===== src/rtl/stream_demux_1ton.sv =====
// stream_demux_1ton: registered 1-to-NCH stream demultiplexer.
// Each beat is routed by in_sel (MODE 0) or by a round-robin pointer (MODE 1).
// Every output channel has a one-entry holding register with a valid/ready
// handshake. A drain and a refill in the same cycle sustain one beat per cycle.
// In MODE 0, a select >= NCH consumes the beat, drops it, and pulses sel_err.
// Optional build macro STREAM_DEMUX_STATS_EN adds the stat_clr input and the
// stat_cnt output, which holds one 16-bit saturating handshake counter per channel.
module stream_demux_1ton #(
    parameter int WIDTH = 8,
    parameter int NCH   = 4,
    parameter int SELW  = 2,
    parameter int MODE  = 0
) (
    input  logic                   clk,
    input  logic                   rst_n,
    input  logic                   in_valid,
    output logic                   in_ready,
    input  logic [WIDTH-1:0]       in_data,
    input  logic [SELW-1:0]        in_sel,
    output logic [NCH-1:0]         out_valid,
    input  logic [NCH-1:0]         out_ready,
    output logic [NCH*WIDTH-1:0]   out_data,
    output logic                   sel_err
`ifdef STREAM_DEMUX_STATS_EN
    ,
    input  logic                   stat_clr,
    output logic [NCH*16-1:0]      stat_cnt
`endif
);

    logic [NCH-1:0]       valid_q, valid_d;
    logic [NCH*WIDTH-1:0] data_q, data_d;
    logic                 sel_err_q, sel_err_d;
    logic [SELW-1:0]      rr_ptr_q, rr_ptr_d;

    logic [SELW-1:0]      tgt_s;
    logic                 sel_ok_s;
    logic                 tgt_full_s;
    logic                 tgt_rdy_s;
    logic                 accept_s;

    // Resolve the target channel and its occupancy; in_ready never looks at in_valid
    always_comb begin
        if (MODE == 1) begin
            tgt_s = rr_ptr_q;
        end else begin
            tgt_s = in_sel;
        end
        sel_ok_s   = 1'b0;
        tgt_full_s = 1'b0;
        tgt_rdy_s  = 1'b0;
        for (int k = 0; k < NCH; k++) begin
            sel_ok_s   = sel_ok_s   | (tgt_s == SELW'(k));
            tgt_full_s = tgt_full_s | ((tgt_s == SELW'(k)) & valid_q[k]);
            tgt_rdy_s  = tgt_rdy_s  | ((tgt_s == SELW'(k)) & out_ready[k]);
        end
        // Out-of-range selects are always accepted so they can be dropped
        in_ready = ~sel_ok_s | ~tgt_full_s | tgt_rdy_s;
        accept_s = in_valid & in_ready;
    end

    // Next state of the channel holding registers, error pulse and round-robin pointer
    always_comb begin
        valid_d = valid_q;
        data_d  = data_q;
        for (int k = 0; k < NCH; k++) begin
            if (accept_s && sel_ok_s && (tgt_s == SELW'(k))) begin
                valid_d[k]                = 1'b1;
                data_d[k*WIDTH +: WIDTH]  = in_data;
            end else if (valid_q[k] && out_ready[k]) begin
                valid_d[k] = 1'b0;
            end else begin
                valid_d[k] = valid_q[k];
            end
        end

        sel_err_d = accept_s & ~sel_ok_s;

        if ((MODE == 1) && accept_s) begin
            if (rr_ptr_q == SELW'(NCH - 1)) begin
                rr_ptr_d = {SELW{1'b0}};
            end else begin
                rr_ptr_d = rr_ptr_q + SELW'(1);
            end
        end else begin
            rr_ptr_d = rr_ptr_q;
        end
    end

    // State registers; reset discards any held beats
    always_ff @(posedge clk or negedge rst_n) begin
        if (!rst_n) begin
            valid_q   <= {NCH{1'b0}};
            data_q    <= {(NCH*WIDTH){1'b0}};
            sel_err_q <= 1'b0;
            rr_ptr_q  <= {SELW{1'b0}};
        end else begin
            valid_q   <= valid_d;
            data_q    <= data_d;
            sel_err_q <= sel_err_d;
            rr_ptr_q  <= rr_ptr_d;
        end
    end

    assign out_valid = valid_q;
    assign out_data  = data_q;
    assign sel_err   = sel_err_q;

`ifdef STREAM_DEMUX_STATS_EN
    logic [NCH*16-1:0] stat_q, stat_d;

    // Per-channel saturating handshake counters; clear wins over increment
    always_comb begin
        stat_d = stat_q;
        for (int k = 0; k < NCH; k++) begin
            if (stat_clr) begin
                stat_d[k*16 +: 16] = 16'h0000;
            end else if (valid_q[k] && out_ready[k] && (stat_q[k*16 +: 16] != 16'hFFFF)) begin
                stat_d[k*16 +: 16] = stat_q[k*16 +: 16] + 16'h0001;
            end else begin
                stat_d[k*16 +: 16] = stat_q[k*16 +: 16];
            end
        end
    end

    // Counter registers
    always_ff @(posedge clk or negedge rst_n) begin
        if (!rst_n) begin
            stat_q <= {(NCH*16){1'b0}};
        end else begin
            stat_q <= stat_d;
        end
    end

    assign stat_cnt = stat_q;
`endif

endmodule

===== config.mk =====
export PLATFORM = asap7
export DESIGN_NAME = stream_demux_1ton
export DESIGN_NICKNAME = d
export VERILOG_FILES = /design/src/rtl/stream_demux_1ton.sv
export SDC_FILE = /design/constraint.sdc
export NUM_CORES = 1
export LEC_CHECK = 0
export BUFFER_PORTS_ARGS = -buffer_cell BUFx2_ASAP7_75t_R
export CORE_MARGIN = 1
export CORE_UTILIZATION = 40
export CORNER = TC
export DETAILED_ROUTE_END_ITERATION = 10
export SLEW_MARGIN = 0
export SYNTH_ARGS = -nofsm -noshare
export SYNTH_HDL_FRONTEND = slang
export SYNTH_SLANG_ARGS = --single-unit

===== constraint.sdc =====
# times in ps, capacitances in fF
create_clock -name clk -period 320 [get_ports clk]
set_input_delay 64 -clock clk [delete_from_list [all_inputs] [get_ports clk]]
set_output_delay 64 -clock clk [all_outputs]
set_load 0.5 [all_outputs]

==> run_summary.xml, run 1 <==
<?xml version="1.0" encoding="UTF-8"?>
<metrics>
  <group name="place">
    <metric name="place_congestion" unit="">0.521</metric>
    <metric name="detailedPlacementHpwl" unit="um">406</metric>
    <metric name="io_buffers" unit="">53</metric>
    <metric name="placed_area" unit="um^2">31.5</metric>
  </group>
  <group name="cts">
    <metric name="path_clk_slew" unit="ps">34</metric>
    <metric name="ctsLongestPathBuffers" unit="">2</metric>
    <metric name="post-cts-setup-buffers" unit="">0</metric>
    <metric name="tritoncts.num_buffers" unit="">5</metric>
    <metric name="root_buffer" unit="">BUFx2_ASAP7_75t_R</metric>
    <metric name="cts-resized-gates" unit="">0</metric>
    <metric name="cts_htree_levels" unit="">2</metric>
    <metric name="cts_tree" unit="">built</metric>
    <metric name="post_cts_hold_buffer_count" unit="">0</metric>
    <metric name="tritoncts_num_sinks" unit="">36</metric>
    <metric name="clock_latency" unit="ps">52</metric>
  </group>
  <group name="layout">
    <metric name="layout.cells.most_common_list" unit="">60 x BUFx2_ASAP7_75t_R, 39 x INVx1_ASAP7_75t_R, 36 x DFFASRHQNx1_ASAP7_75t_R, 36 x TIEHIx1_ASAP7_75t_R</metric>
    <metric name="finish.instance_area" unit="um^2">32.2</metric>
    <metric name="layout-area-overhead-vs-synth" unit="%">27.2</metric>
    <metric name="fin_util" unit="%">52.2</metric>
    <metric name="post_route_cells_drive_above_1_share" unit="%">35.2</metric>
    <metric name="nNetsFinal" unit="">277</metric>
    <metric name="antennaDiodeCount" unit="">0</metric>
    <metric name="layout.cells.most_common" unit="">BUFx2_ASAP7_75t_R</metric>
  </group>
  <group name="timing">
    <metric name="post-route-min-period" unit="ps">306</metric>
    <metric name="grt_setup_unrepaired" unit="">no</metric>
    <metric name="hold_violations" unit="">0</metric>
    <metric name="final_clock_skew" unit="ps">5.05</metric>
    <metric name="slew_viol_final" unit="">0</metric>
    <metric name="timing_worst_slew_pin_value" unit="ps">161</metric>
    <metric name="worst_slew_margin_rel" unit="%">49.8</metric>
    <metric name="fin_setup_tns" unit="ps">0</metric>
    <metric name="final.period_utilization" unit="%">95.6</metric>
    <metric name="finalSetupViolCount" unit="">0</metric>
    <metric name="fmaxAchievable" unit="MHz">3270</metric>
  </group>
  <group name="floorplanning">
    <metric name="dieArea" unit="um^2">99.2</metric>
    <metric name="chip_height" unit="um">9.96</metric>
    <metric name="initial_utilization" unit="%">41.0</metric>
    <metric name="chipWidth" unit="um">9.96</metric>
    <metric name="floorplan.rows" unit="">29</metric>
    <metric name="placeable_core_region" unit="um^2">61.7</metric>
    <metric name="top_level_ports" unit="">55</metric>
  </group>
  <group name="setup_path">
    <metric name="startpoint_type" unit="">flip-flop</metric>
    <metric name="timing.critical_path.fanout_max" unit="">3</metric>
    <metric name="timing.critical_path.required" unit="ps">256</metric>
    <metric name="worstSetupEndpointType" unit="">output pin</metric>
    <metric name="cp.arrival" unit="ps">242</metric>
    <metric name="worstSetupPathType" unit="">reg2out</metric>
    <metric name="r2r_cells" unit="">3</metric>
  </group>
  <group name="min_path">
    <metric name="hold_class" unit="">in2reg</metric>
    <metric name="hold_path_depth" unit="">2</metric>
  </group>
  <group name="grt">
    <metric name="overflow" unit="">0</metric>
    <metric name="grt_max_degree" unit="">37</metric>
    <metric name="wire_length_of_the_first_global_routing_pass" unit="um">854</metric>
    <metric name="gr-usage-all-layers" unit="%">6.94</metric>
    <metric name="number_of_global_route_vias_before_repair" unit="">1786</metric>
  </group>
  <group name="synthesis">
    <metric name="synthAdderAreaFrac" unit="%">0</metric>
    <metric name="syn_avg_cell_area" unit="um^2">0.147</metric>
    <metric name="post_synth_and_or_nand_nor_area_fraction" unit="%">12.0</metric>
    <metric name="yosysWarnings" unit="">1</metric>
    <metric name="yosysUniqueCellTypes" unit="">23</metric>
    <metric name="synth_seq_area_share" unit="%">53.9</metric>
    <metric name="synth_compound_gate_area_share" unit="%">22.3</metric>
    <metric name="synth.ff_latch_count" unit="">36</metric>
    <metric name="mappedNetlistArea" unit="um^2">25.3</metric>
    <metric name="yosys.area_share.xor_xnor" unit="%">0</metric>
    <metric name="main_combinational_cell_family_by_area_after_synthesis" unit="">compound AO/OA/AOI/OAI gates</metric>
    <metric name="postSynthCellCount" unit="">172</metric>
  </group>
  <group name="run">
    <metric name="max_cap_violations" unit="">0</metric>
  </group>
  <group name="pwr">
    <metric name="ir_worst_vdd" unit="uV">1570</metric>
    <metric name="pwr_density_cell" unit="nW/um^2">10200</metric>
    <metric name="static-leakage-power" unit="nW">19.5</metric>
  </group>
  <group name="route">
    <metric name="detailedRoute.firstPassIterationCount" unit="">2</metric>
    <metric name="drtAntennaViolNets" unit="">0</metric>
    <metric name="drtIter0Drc" unit="">40</metric>
    <metric name="vias" unit="">1841</metric>
    <metric name="post-route-drc-count" unit="">0</metric>
    <metric name="vias_per_cell" unit="">5.77</metric>
    <metric name="route.detailed.wl_per_inst" unit="um">1.70</metric>
    <metric name="finalWirelength" unit="um">541</metric>
  </group>
  <group name="outcome">
    <metric name="status" unit="">finished, final reports clean</metric>
  </group>
</metrics>
-- metal layers --
layer | GRT usage (%) | vias to the layer above | wire, um
M1 | - | 706 | -
M2 | 15.7 | 1000 | 213
M3 | 12.8 | 103 | 247
M4 | 2.77 | 32 | 56
M5 | 2.93 | 0 | 23
M6 | 0 | 0 | 0
M7 | 0 | - | 0
-- report_power, final --
part           switching, mW  total (mW)  leakage, nW  internal, mW
logic                 0.0441      0.0967         12.4        0.0526
clock network         0.0430      0.0754        0.716        0.0324
registers             0.0135       0.158         6.40         0.144
total                  0.101       0.330         19.5         0.229
-- layout make-up --
| type | count | area [um^2] |
|---|---|---|
| Clock buffer | 8 | 0.685 |
| Fill cell | 365 | 29.5 |
| Inverter | 40 | 1.76 |
| Multi-Input combinational cell | 84 | 8.69 |
| Sequential cell | 36 | 13.6 |
| Tap cell | 58 | 1.69 |
| Tie cell | 37 | 1.62 |
| Timing Repair Buffer | 56 | 4.13 |
-- cell families after synthesis --
group,count (synthesis)
buf+inv,50
other cells,2
compound gates,55
simple gates,29
flops,36
-- Yosys cell counts (all sizes together) --
cell        n  share of area [%]
INV        40                7.0
DFFASRHQN  36                 54
AO21       18                6.3
OA21       17                6.8
AOI21      16                7.4
BUF        10                4.5
OR4         8                3.2
OR5         8                3.7
OR2         4                1.4
OA211       3                1.4
AND2        2                1.2
AND4        2               0.81
NOR2        2               0.69
OR3         2               0.69
NAND2       1               0.35
OAI21       1               0.46
TIEHI       1               0.17
TIELO       1               0.17
-- sequential cells by signal, summed over array words and instances, names as in the netlist --
register,cells
out_data,32
out_valid,4
-- worst max-delay path: stages, from the launching register on --
cell and delay, ps:
DFFASRHQNx1_ASAP7_75t_R 74, OR3x1_ASAP7_75t_R 36, OA211x2_ASAP7_75t_R 36, AO21x1_ASAP7_75t_R 24, BUFx2_ASAP7_75t_R 19
-- stage by stage --
step | cells | hold WS (ps) | setup slack (ps) | power [mW]
4_1_cts | 319 | 32.4 | 11.6 | 0.332
6_report | 319 | 32.7 | 14.0 | 0.330
3_5_place_dp | 311 | 72.3 | 44.8 | 0.259
2_1_floorplan | 207 | 42.8 | 88.4 | 0.220
3_3_place_gp | 311 | 72.0 | 45.4 | 0.258
5_1_grt | 319 | 30.5 | 4.53 | 0.343
-- path summary, 6_finish.rpt --
path,from,endpoint,slack (ps)
max in group asynchronous,rst_n,out_data[17],250
hold / removal,in_data[6],out_data[30],33
min in group asynchronous,rst_n,out_data[5],33
hold reg to reg,out_data[22],out_data[22],70
setup / recovery,out_valid[2],in_ready,14
setup reg to reg,out_valid[2],out_data[21],116
Note: power is estimated with default switching activity, not from simulation.
==> run 2: changes to the inputs <==
==> constraint.sdc (replaced) <==
# times in ps, capacitances in fF
create_clock -name clk -period 320 [get_ports clk]
set_input_delay 48 -clock clk [delete_from_list [all_inputs] [get_ports clk]]
set_output_delay 48 -clock clk [all_outputs]
set_load 0.5 [all_outputs]
==> run 2 against run 1 <==
  * Combinational power decreased by 0.7%
  * Die area is the same
  * Global-route usage about the same
  * Non-clock buffer count decreased by 1
  * Power fell by 0.33%
  * Clock skew decreased by 2.1 ps
  * Worst setup slack better by 17 ps
  * Worst hold slack worse by 16 ps
  * Core utilization decreased by 0.14 points
  * Critical path type unchanged
==> run_summary.xml, run 2 (same netlist as run 1, synthesis figures left out) <==
<?xml version="1.0" encoding="UTF-8"?>
<metrics>
  <group name="floorplanning">
    <metric name="chipWidth" unit="um">9.96</metric>
    <metric name="floorplan.rows" unit="">29</metric>
    <metric name="placeable_core_region" unit="um^2">61.7</metric>
    <metric name="dieArea" unit="um^2">99.2</metric>
    <metric name="initial_utilization" unit="%">41.0</metric>
    <metric name="chip_height" unit="um">9.96</metric>
    <metric name="top_level_ports" unit="">55</metric>
  </group>
  <group name="place">
    <metric name="io_buffers" unit="">53</metric>
    <metric name="place_congestion" unit="">0.520</metric>
    <metric name="detailedPlacementHpwl" unit="um">396</metric>
  </group>
  <group name="grt">
    <metric name="grt_max_degree" unit="">37</metric>
    <metric name="number_of_global_route_vias_before_repair" unit="">1763</metric>
    <metric name="gr-usage-all-layers" unit="%">6.97</metric>
    <metric name="overflow" unit="">0</metric>
    <metric name="wire_length_of_the_first_global_routing_pass" unit="um">846</metric>
  </group>
  <group name="pwr">
    <metric name="overall_power_of_the_completed_layout" unit="uW">329</metric>
    <metric name="clkPwrFrac" unit="%">22.8</metric>
    <metric name="power.share.switching" unit="%">30.4</metric>
    <metric name="static-leakage-power" unit="nW">19.4</metric>
    <metric name="ir_worst_vdd" unit="uV">2190</metric>
    <metric name="internal_pwr_total" unit="uW">229</metric>
    <metric name="psw" unit="uW">99.7</metric>
    <metric name="power.share.combinational" unit="%">29.2</metric>
    <metric name="sequential_share_of_power" unit="%">48.0</metric>
    <metric name="pwr_density_cell" unit="nW/um^2">10200</metric>
  </group>
  <group name="timing">
    <metric name="final.period_utilization" unit="%">90.3</metric>
    <metric name="slew_viol_final" unit="">0</metric>
    <metric name="grt_setup_unrepaired" unit="">no</metric>
    <metric name="final_clock_skew" unit="ps">2.90</metric>
    <metric name="fin_setup_tns" unit="ps">0</metric>
    <metric name="fmaxAchievable" unit="MHz">3460</metric>
    <metric name="worst_slew_margin_rel" unit="%">51.0</metric>
    <metric name="hold_violations" unit="">0</metric>
    <metric name="timing_worst_slew_pin_value" unit="ps">157</metric>
    <metric name="post-route-min-period" unit="ps">289</metric>
    <metric name="finalSetupViolCount" unit="">0</metric>
  </group>
  <group name="layout">
    <metric name="nNetsFinal" unit="">276</metric>
    <metric name="layout-area-overhead-vs-synth" unit="%">26.8</metric>
    <metric name="layout.cells.most_common_list" unit="">60 x BUFx2_ASAP7_75t_R, 39 x INVx1_ASAP7_75t_R, 36 x DFFASRHQNx1_ASAP7_75t_R, 36 x TIEHIx1_ASAP7_75t_R</metric>
    <metric name="post_route_cells_drive_above_1_share" unit="%">35.0</metric>
    <metric name="fin_util" unit="%">52.1</metric>
    <metric name="layout.cells.most_common" unit="">BUFx2_ASAP7_75t_R</metric>
    <metric name="flip_flop_count_of_the_largest_register_after_layout" unit="">32</metric>
    <metric name="antennaDiodeCount" unit="">0</metric>
  </group>
  <group name="cts">
    <metric name="cts_tree" unit="">built</metric>
    <metric name="tritoncts.num_buffers" unit="">5</metric>
    <metric name="ctsLongestPathBuffers" unit="">2</metric>
    <metric name="post-cts-setup-buffers" unit="">0</metric>
    <metric name="post_cts_hold_buffer_count" unit="">0</metric>
    <metric name="cts_htree_levels" unit="">2</metric>
    <metric name="clock_latency" unit="ps">51</metric>
    <metric name="cts-resized-gates" unit="">0</metric>
    <metric name="path_clk_slew" unit="ps">33</metric>
    <metric name="tritoncts_num_sinks" unit="">36</metric>
    <metric name="root_buffer" unit="">BUFx2_ASAP7_75t_R</metric>
  </group>
  <group name="setup_path">
    <metric name="cp.arrival" unit="ps">241</metric>
    <metric name="timing.critical_path.required" unit="ps">272</metric>
    <metric name="worstSetupPathType" unit="">reg2out</metric>
    <metric name="worstSetupEndpointType" unit="">output pin</metric>
    <metric name="startpoint_type" unit="">flip-flop</metric>
    <metric name="timing.critical_path.fanout_max" unit="">3</metric>
  </group>
  <group name="route">
    <metric name="detailedRoute.firstPassIterationCount" unit="">3</metric>
    <metric name="drtAntennaViolNets" unit="">0</metric>
    <metric name="vias_per_cell" unit="">5.82</metric>
    <metric name="post-route-drc-count" unit="">0</metric>
    <metric name="drtIter0Drc" unit="">75</metric>
    <metric name="route.detailed.wl_per_inst" unit="um">1.70</metric>
    <metric name="vias" unit="">1852</metric>
    <metric name="finalWirelength" unit="um">540</metric>
  </group>
  <group name="min_path">
    <metric name="hold_class" unit="">in2reg</metric>
  </group>
  <group name="run">
    <metric name="max_cap_violations" unit="">0</metric>
  </group>
  <group name="outcome">
    <metric name="status" unit="">finished, final reports clean</metric>
  </group>
</metrics>
-- run 2: metrics by stage --
step / cells / hold slack, ps / setup slack [ps] / area [um^2]
floorplan: 207 / 26.8 / 119 / 26.9
global placement: 310 / 72.4 / 66.6 / 31.4
detailed placement: 310 / 71.9 / 65.2 / 31.4
CTS: 318 / 17.2 / 30.1 / 32.1
global route: 318 / 13.7 / 22.0 / 32.1
finish: 318 / 17.1 / 31.2 / 32.1
-- run 2: final timing paths --
check                        startpoint      endpoint  slack, ps  cells after the start
min in group asynchronous         rst_n   out_data[5]         19                      1
max reg2reg                out_valid[0]   out_data[4]        116                      3
min reg2reg                out_data[23]  out_data[23]         70                      2
max in group asynchronous         rst_n   out_data[9]        266                      1
max                        out_valid[2]      in_ready         31                      4
min                          in_data[1]  out_data[25]         17                      2
-- run 2: per-layer routing --
layer,routed length (um),global-route usage [%],up-vias,part of all wire [%]
M3,240,12.3,128,44
M2,206,15.9,989,38
M7,0,0,-,0
M1,-,-,704,-
M6,0,0,0,0
M4,67,3.35,31,12
M5,26,2.89,0,4.8
-- run 2: area by class of cell --
class	instances	area, um^2
Clock buffer	8	0.685
Fill cell	377	29.6
Inverter	40	1.76
Multi-Input combinational cell	84	8.69
Sequential cell	36	13.6
Tap cell	58	1.69
Tie cell	37	1.62
Timing Repair Buffer	55	4.04
-- run 2: critical path, stage by stage, from the launching register on --
cell and delay (ps):
DFFASRHQNx1_ASAP7_75t_R 73, OR3x1_ASAP7_75t_R 36, OA211x2_ASAP7_75t_R 37, AO21x1_ASAP7_75t_R 24, BUFx2_ASAP7_75t_R 19
-- run 2: power by group through the flow --
stage / registers (mW) / logic, mW / clock network [mW]
after floorplan: 0.160 / 0.0601 / 0
after global placement: 0.161 / 0.0966 / 0
after detailed placement: 0.161 / 0.0972 / 0
after CTS: 0.158 / 0.0976 / 0.0757
after global routing: 0.159 / 0.103 / 0.0794
final: 0.158 / 0.0960 / 0.0749
==> run 3: changes to the inputs <==
RECOVER_POWER = 50   (was unset)
==> run 3 against run 2 <==
  * Core utilization decreased by 0.21 points
  * Cell count is the same
  * Sequential cell count did not move
  * Largest power group unchanged
  * Global-route usage unchanged
  * Critical path depth is the same
==> run_summary.xml, run 3 (same netlist as run 1, synthesis figures left out) <==
<?xml version="1.0" encoding="UTF-8"?>
<metrics>
  <group name="outcome">
    <metric name="status" unit="">finished, final reports clean</metric>
  </group>
  <group name="floorplanning">
    <metric name="placeable_core_region" unit="um^2">61.7</metric>
    <metric name="chip_height" unit="um">9.96</metric>
    <metric name="chipWidth" unit="um">9.96</metric>
    <metric name="dieArea" unit="um^2">99.2</metric>
    <metric name="initial_utilization" unit="%">41.0</metric>
    <metric name="floorplan.rows" unit="">29</metric>
    <metric name="top_level_ports" unit="">55</metric>
  </group>
  <group name="timing">
    <metric name="fin_setup_tns" unit="ps">0</metric>
    <metric name="hold-worst-slack" unit="ps">17.1</metric>
    <metric name="grt_setup_unrepaired" unit="">no</metric>
    <metric name="layout_setup_ws" unit="ps">30.8</metric>
    <metric name="hold_violations" unit="">0</metric>
    <metric name="final.period_utilization" unit="%">90.4</metric>
    <metric name="timing_worst_slew_pin_value" unit="ps">161</metric>
    <metric name="worst_slew_margin_rel" unit="%">49.6</metric>
    <metric name="post-route-min-period" unit="ps">289</metric>
    <metric name="final_clock_skew" unit="ps">3.09</metric>
    <metric name="finalSetupViolCount" unit="">0</metric>
    <metric name="slew_viol_final" unit="">0</metric>
    <metric name="fmaxAchievable" unit="MHz">3460</metric>
  </group>
  <group name="route">
    <metric name="drtAntennaViolNets" unit="">0</metric>
    <metric name="vias" unit="">1860</metric>
    <metric name="post-route-drc-count" unit="">0</metric>
    <metric name="finalWirelength" unit="um">542</metric>
    <metric name="vias_per_cell" unit="">5.85</metric>
    <metric name="detailedRoute.firstPassIterationCount" unit="">3</metric>
    <metric name="drtIter0Drc" unit="">75</metric>
    <metric name="route.detailed.wl_per_inst" unit="um">1.70</metric>
  </group>
  <group name="place">
    <metric name="io_buffers" unit="">53</metric>
    <metric name="place_congestion" unit="">0.520</metric>
    <metric name="placed_area" unit="um^2">31.4</metric>
    <metric name="detailedPlacementHpwl" unit="um">396</metric>
    <metric name="dp_worst_setup_slack" unit="ps">65.2</metric>
    <metric name="numPlacedInstances" unit="">310</metric>
  </group>
  <group name="pwr">
    <metric name="sequential_share_of_power" unit="%">48.0</metric>
    <metric name="static-leakage-power" unit="nW">19.1</metric>
    <metric name="overall_power_of_the_completed_layout" unit="uW">328</metric>
    <metric name="clkPwrFrac" unit="%">22.9</metric>
    <metric name="pwr_density_cell" unit="nW/um^2">10300</metric>
    <metric name="power.share.switching" unit="%">30.4</metric>
    <metric name="psw" unit="uW">99.9</metric>
    <metric name="internal_pwr_total" unit="uW">228</metric>
    <metric name="ir_worst_vdd" unit="uV">2190</metric>
    <metric name="power.share.combinational" unit="%">29.1</metric>
  </group>
  <group name="layout">
    <metric name="layout.cells.most_common_list" unit="">61 x BUFx2_ASAP7_75t_R, 39 x INVx1_ASAP7_75t_R, 36 x DFFASRHQNx1_ASAP7_75t_R, 36 x TIEHIx1_ASAP7_75t_R</metric>
    <metric name="post_layout_nonfiller_instances" unit="">318</metric>
    <metric name="n_fill_cell" unit="">380</metric>
    <metric name="layout-area-overhead-vs-synth" unit="%">26.3</metric>
    <metric name="flip_flop_count_of_the_largest_register_after_layout" unit="">32</metric>
    <metric name="nNetsFinal" unit="">276</metric>
    <metric name="finish.instance_area" unit="um^2">32.0</metric>
    <metric name="layout.cells.most_common" unit="">BUFx2_ASAP7_75t_R</metric>
    <metric name="fin_util" unit="%">51.8</metric>
    <metric name="post_route_cells_drive_above_1_share" unit="%">35.0</metric>
    <metric name="antennaDiodeCount" unit="">0</metric>
  </group>
  <group name="setup_path">
    <metric name="startpoint_type" unit="">flip-flop</metric>
    <metric name="timing.critical_path.required" unit="ps">272</metric>
    <metric name="worstSetupPathType" unit="">reg2out</metric>
    <metric name="critical_path_s_slowest_cell" unit="">DFFASRHQNx1_ASAP7_75t_R</metric>
    <metric name="rrSetupSlack" unit="ps">116</metric>
    <metric name="capture_instance_of_the_worst_register_to_register_path" unit="">out_data[4]</metric>
    <metric name="timing.critical_path.fanout_max" unit="">3</metric>
    <metric name="worstSetupEndpointType" unit="">output pin</metric>
    <metric name="reg2reg_from" unit="">out_valid[0]</metric>
    <metric name="r2r_cells" unit="">3</metric>
    <metric name="ordered_list_of_cells_on_the_worst_path" unit="">OR3x1 -&gt; OA211x2 -&gt; AO21x1 -&gt; BUFx2</metric>
    <metric name="critPathMaxStageDelay" unit="ps">73</metric>
    <metric name="cp.arrival" unit="ps">241</metric>
  </group>
  <group name="min_path">
    <metric name="worst_hold_startpoint" unit="">in_data[1]</metric>
    <metric name="min_delay_worst_endpoint" unit="">out_data[25]</metric>
    <metric name="hold_path_depth" unit="">2</metric>
    <metric name="hold_class" unit="">in2reg</metric>
  </group>
  <group name="grt">
    <metric name="grt_max_degree" unit="">37</metric>
    <metric name="overflow" unit="">0</metric>
    <metric name="number_of_global_route_vias_before_repair" unit="">1763</metric>
    <metric name="wire_length_of_the_first_global_routing_pass" unit="um">846</metric>
    <metric name="gr-usage-all-layers" unit="%">6.97</metric>
  </group>
  <group name="cts">
    <metric name="tritoncts.num_buffers" unit="">5</metric>
    <metric name="post_cts_hold_buffer_count" unit="">0</metric>
    <metric name="path_clk_slew" unit="ps">33</metric>
    <metric name="cts_tree" unit="">built</metric>
    <metric name="ctsLongestPathBuffers" unit="">2</metric>
    <metric name="root_buffer" unit="">BUFx2_ASAP7_75t_R</metric>
    <metric name="cts_htree_levels" unit="">2</metric>
    <metric name="post-cts-setup-buffers" unit="">0</metric>
    <metric name="clock_latency" unit="ps">52</metric>
    <metric name="tritoncts_num_sinks" unit="">36</metric>
    <metric name="cts-resized-gates" unit="">0</metric>
  </group>
  <group name="run">
    <metric name="max_cap_violations" unit="">0</metric>
  </group>
</metrics>
## run 3: changes by cell type in the layout (fill, tap and decap cells not counted)
cell,delta
AND2x2_ASAP7_75t_R,+2
AND2x4_ASAP7_75t_R,-2
BUFx2_ASAP7_75t_R,+1
BUFx3_ASAP7_75t_R,-1
## run 3: critical path: cells and delay by family (launching register included)
kind	cells	cell delay (ps)
AO/OA/AOI/OAI	2	60
buffers and inverters	1	19
flip-flops	1	73
AND/OR/NAND/NOR	1	36
## run 3: area by class of cell
| class | count | area, um^2 | share of cell area (%) |
|---|---|---|---|
| clock buffers | 8 | 0.685 | 2.14 |
| inverters | 40 | 1.76 | 5.51 |
| multi-input cells | 84 | 8.57 | 26.8 |
| flip-flops and latches | 36 | 13.6 | 42.6 |
| well taps | 58 | 1.69 | 5.28 |
| tie cells | 37 | 1.62 | 5.06 |
| repair buffers | 55 | 4.02 | 12.6 |
## run 3: how the worst max path moves through the flow
stage	slack [ps]	depth (start not counted)	from	to
2_1_floorplan	119	3	out_valid[2]	in_ready
3_3_place_gp	67	5	in_sel[0]	in_ready
3_5_place_dp	65	5	in_sel[0]	in_ready
4_1_cts	30	4	out_valid[2]	in_ready
5_1_grt	22	4	out_valid[2]	in_ready
6_report	31	4	out_valid[2]	in_ready
## run 3: layer usage
metal	routed length (um)	global-route usage (%)
M4	63	3.35
M5	26	2.89
M7	0	0
M3	243	12.3
M6	0	0
M2	208	15.9
## run 3: power by group through the flow
stage	Clock (mW)	Combinational, mW	Sequential (mW)
after global routing	0.0794	0.102	0.159
after floorplan	0	0.0601	0.160
after detailed placement	0	0.0972	0.161
after CTS	0.0757	0.0976	0.158
final	0.0752	0.0956	0.158
after global placement	0	0.0966	0.161
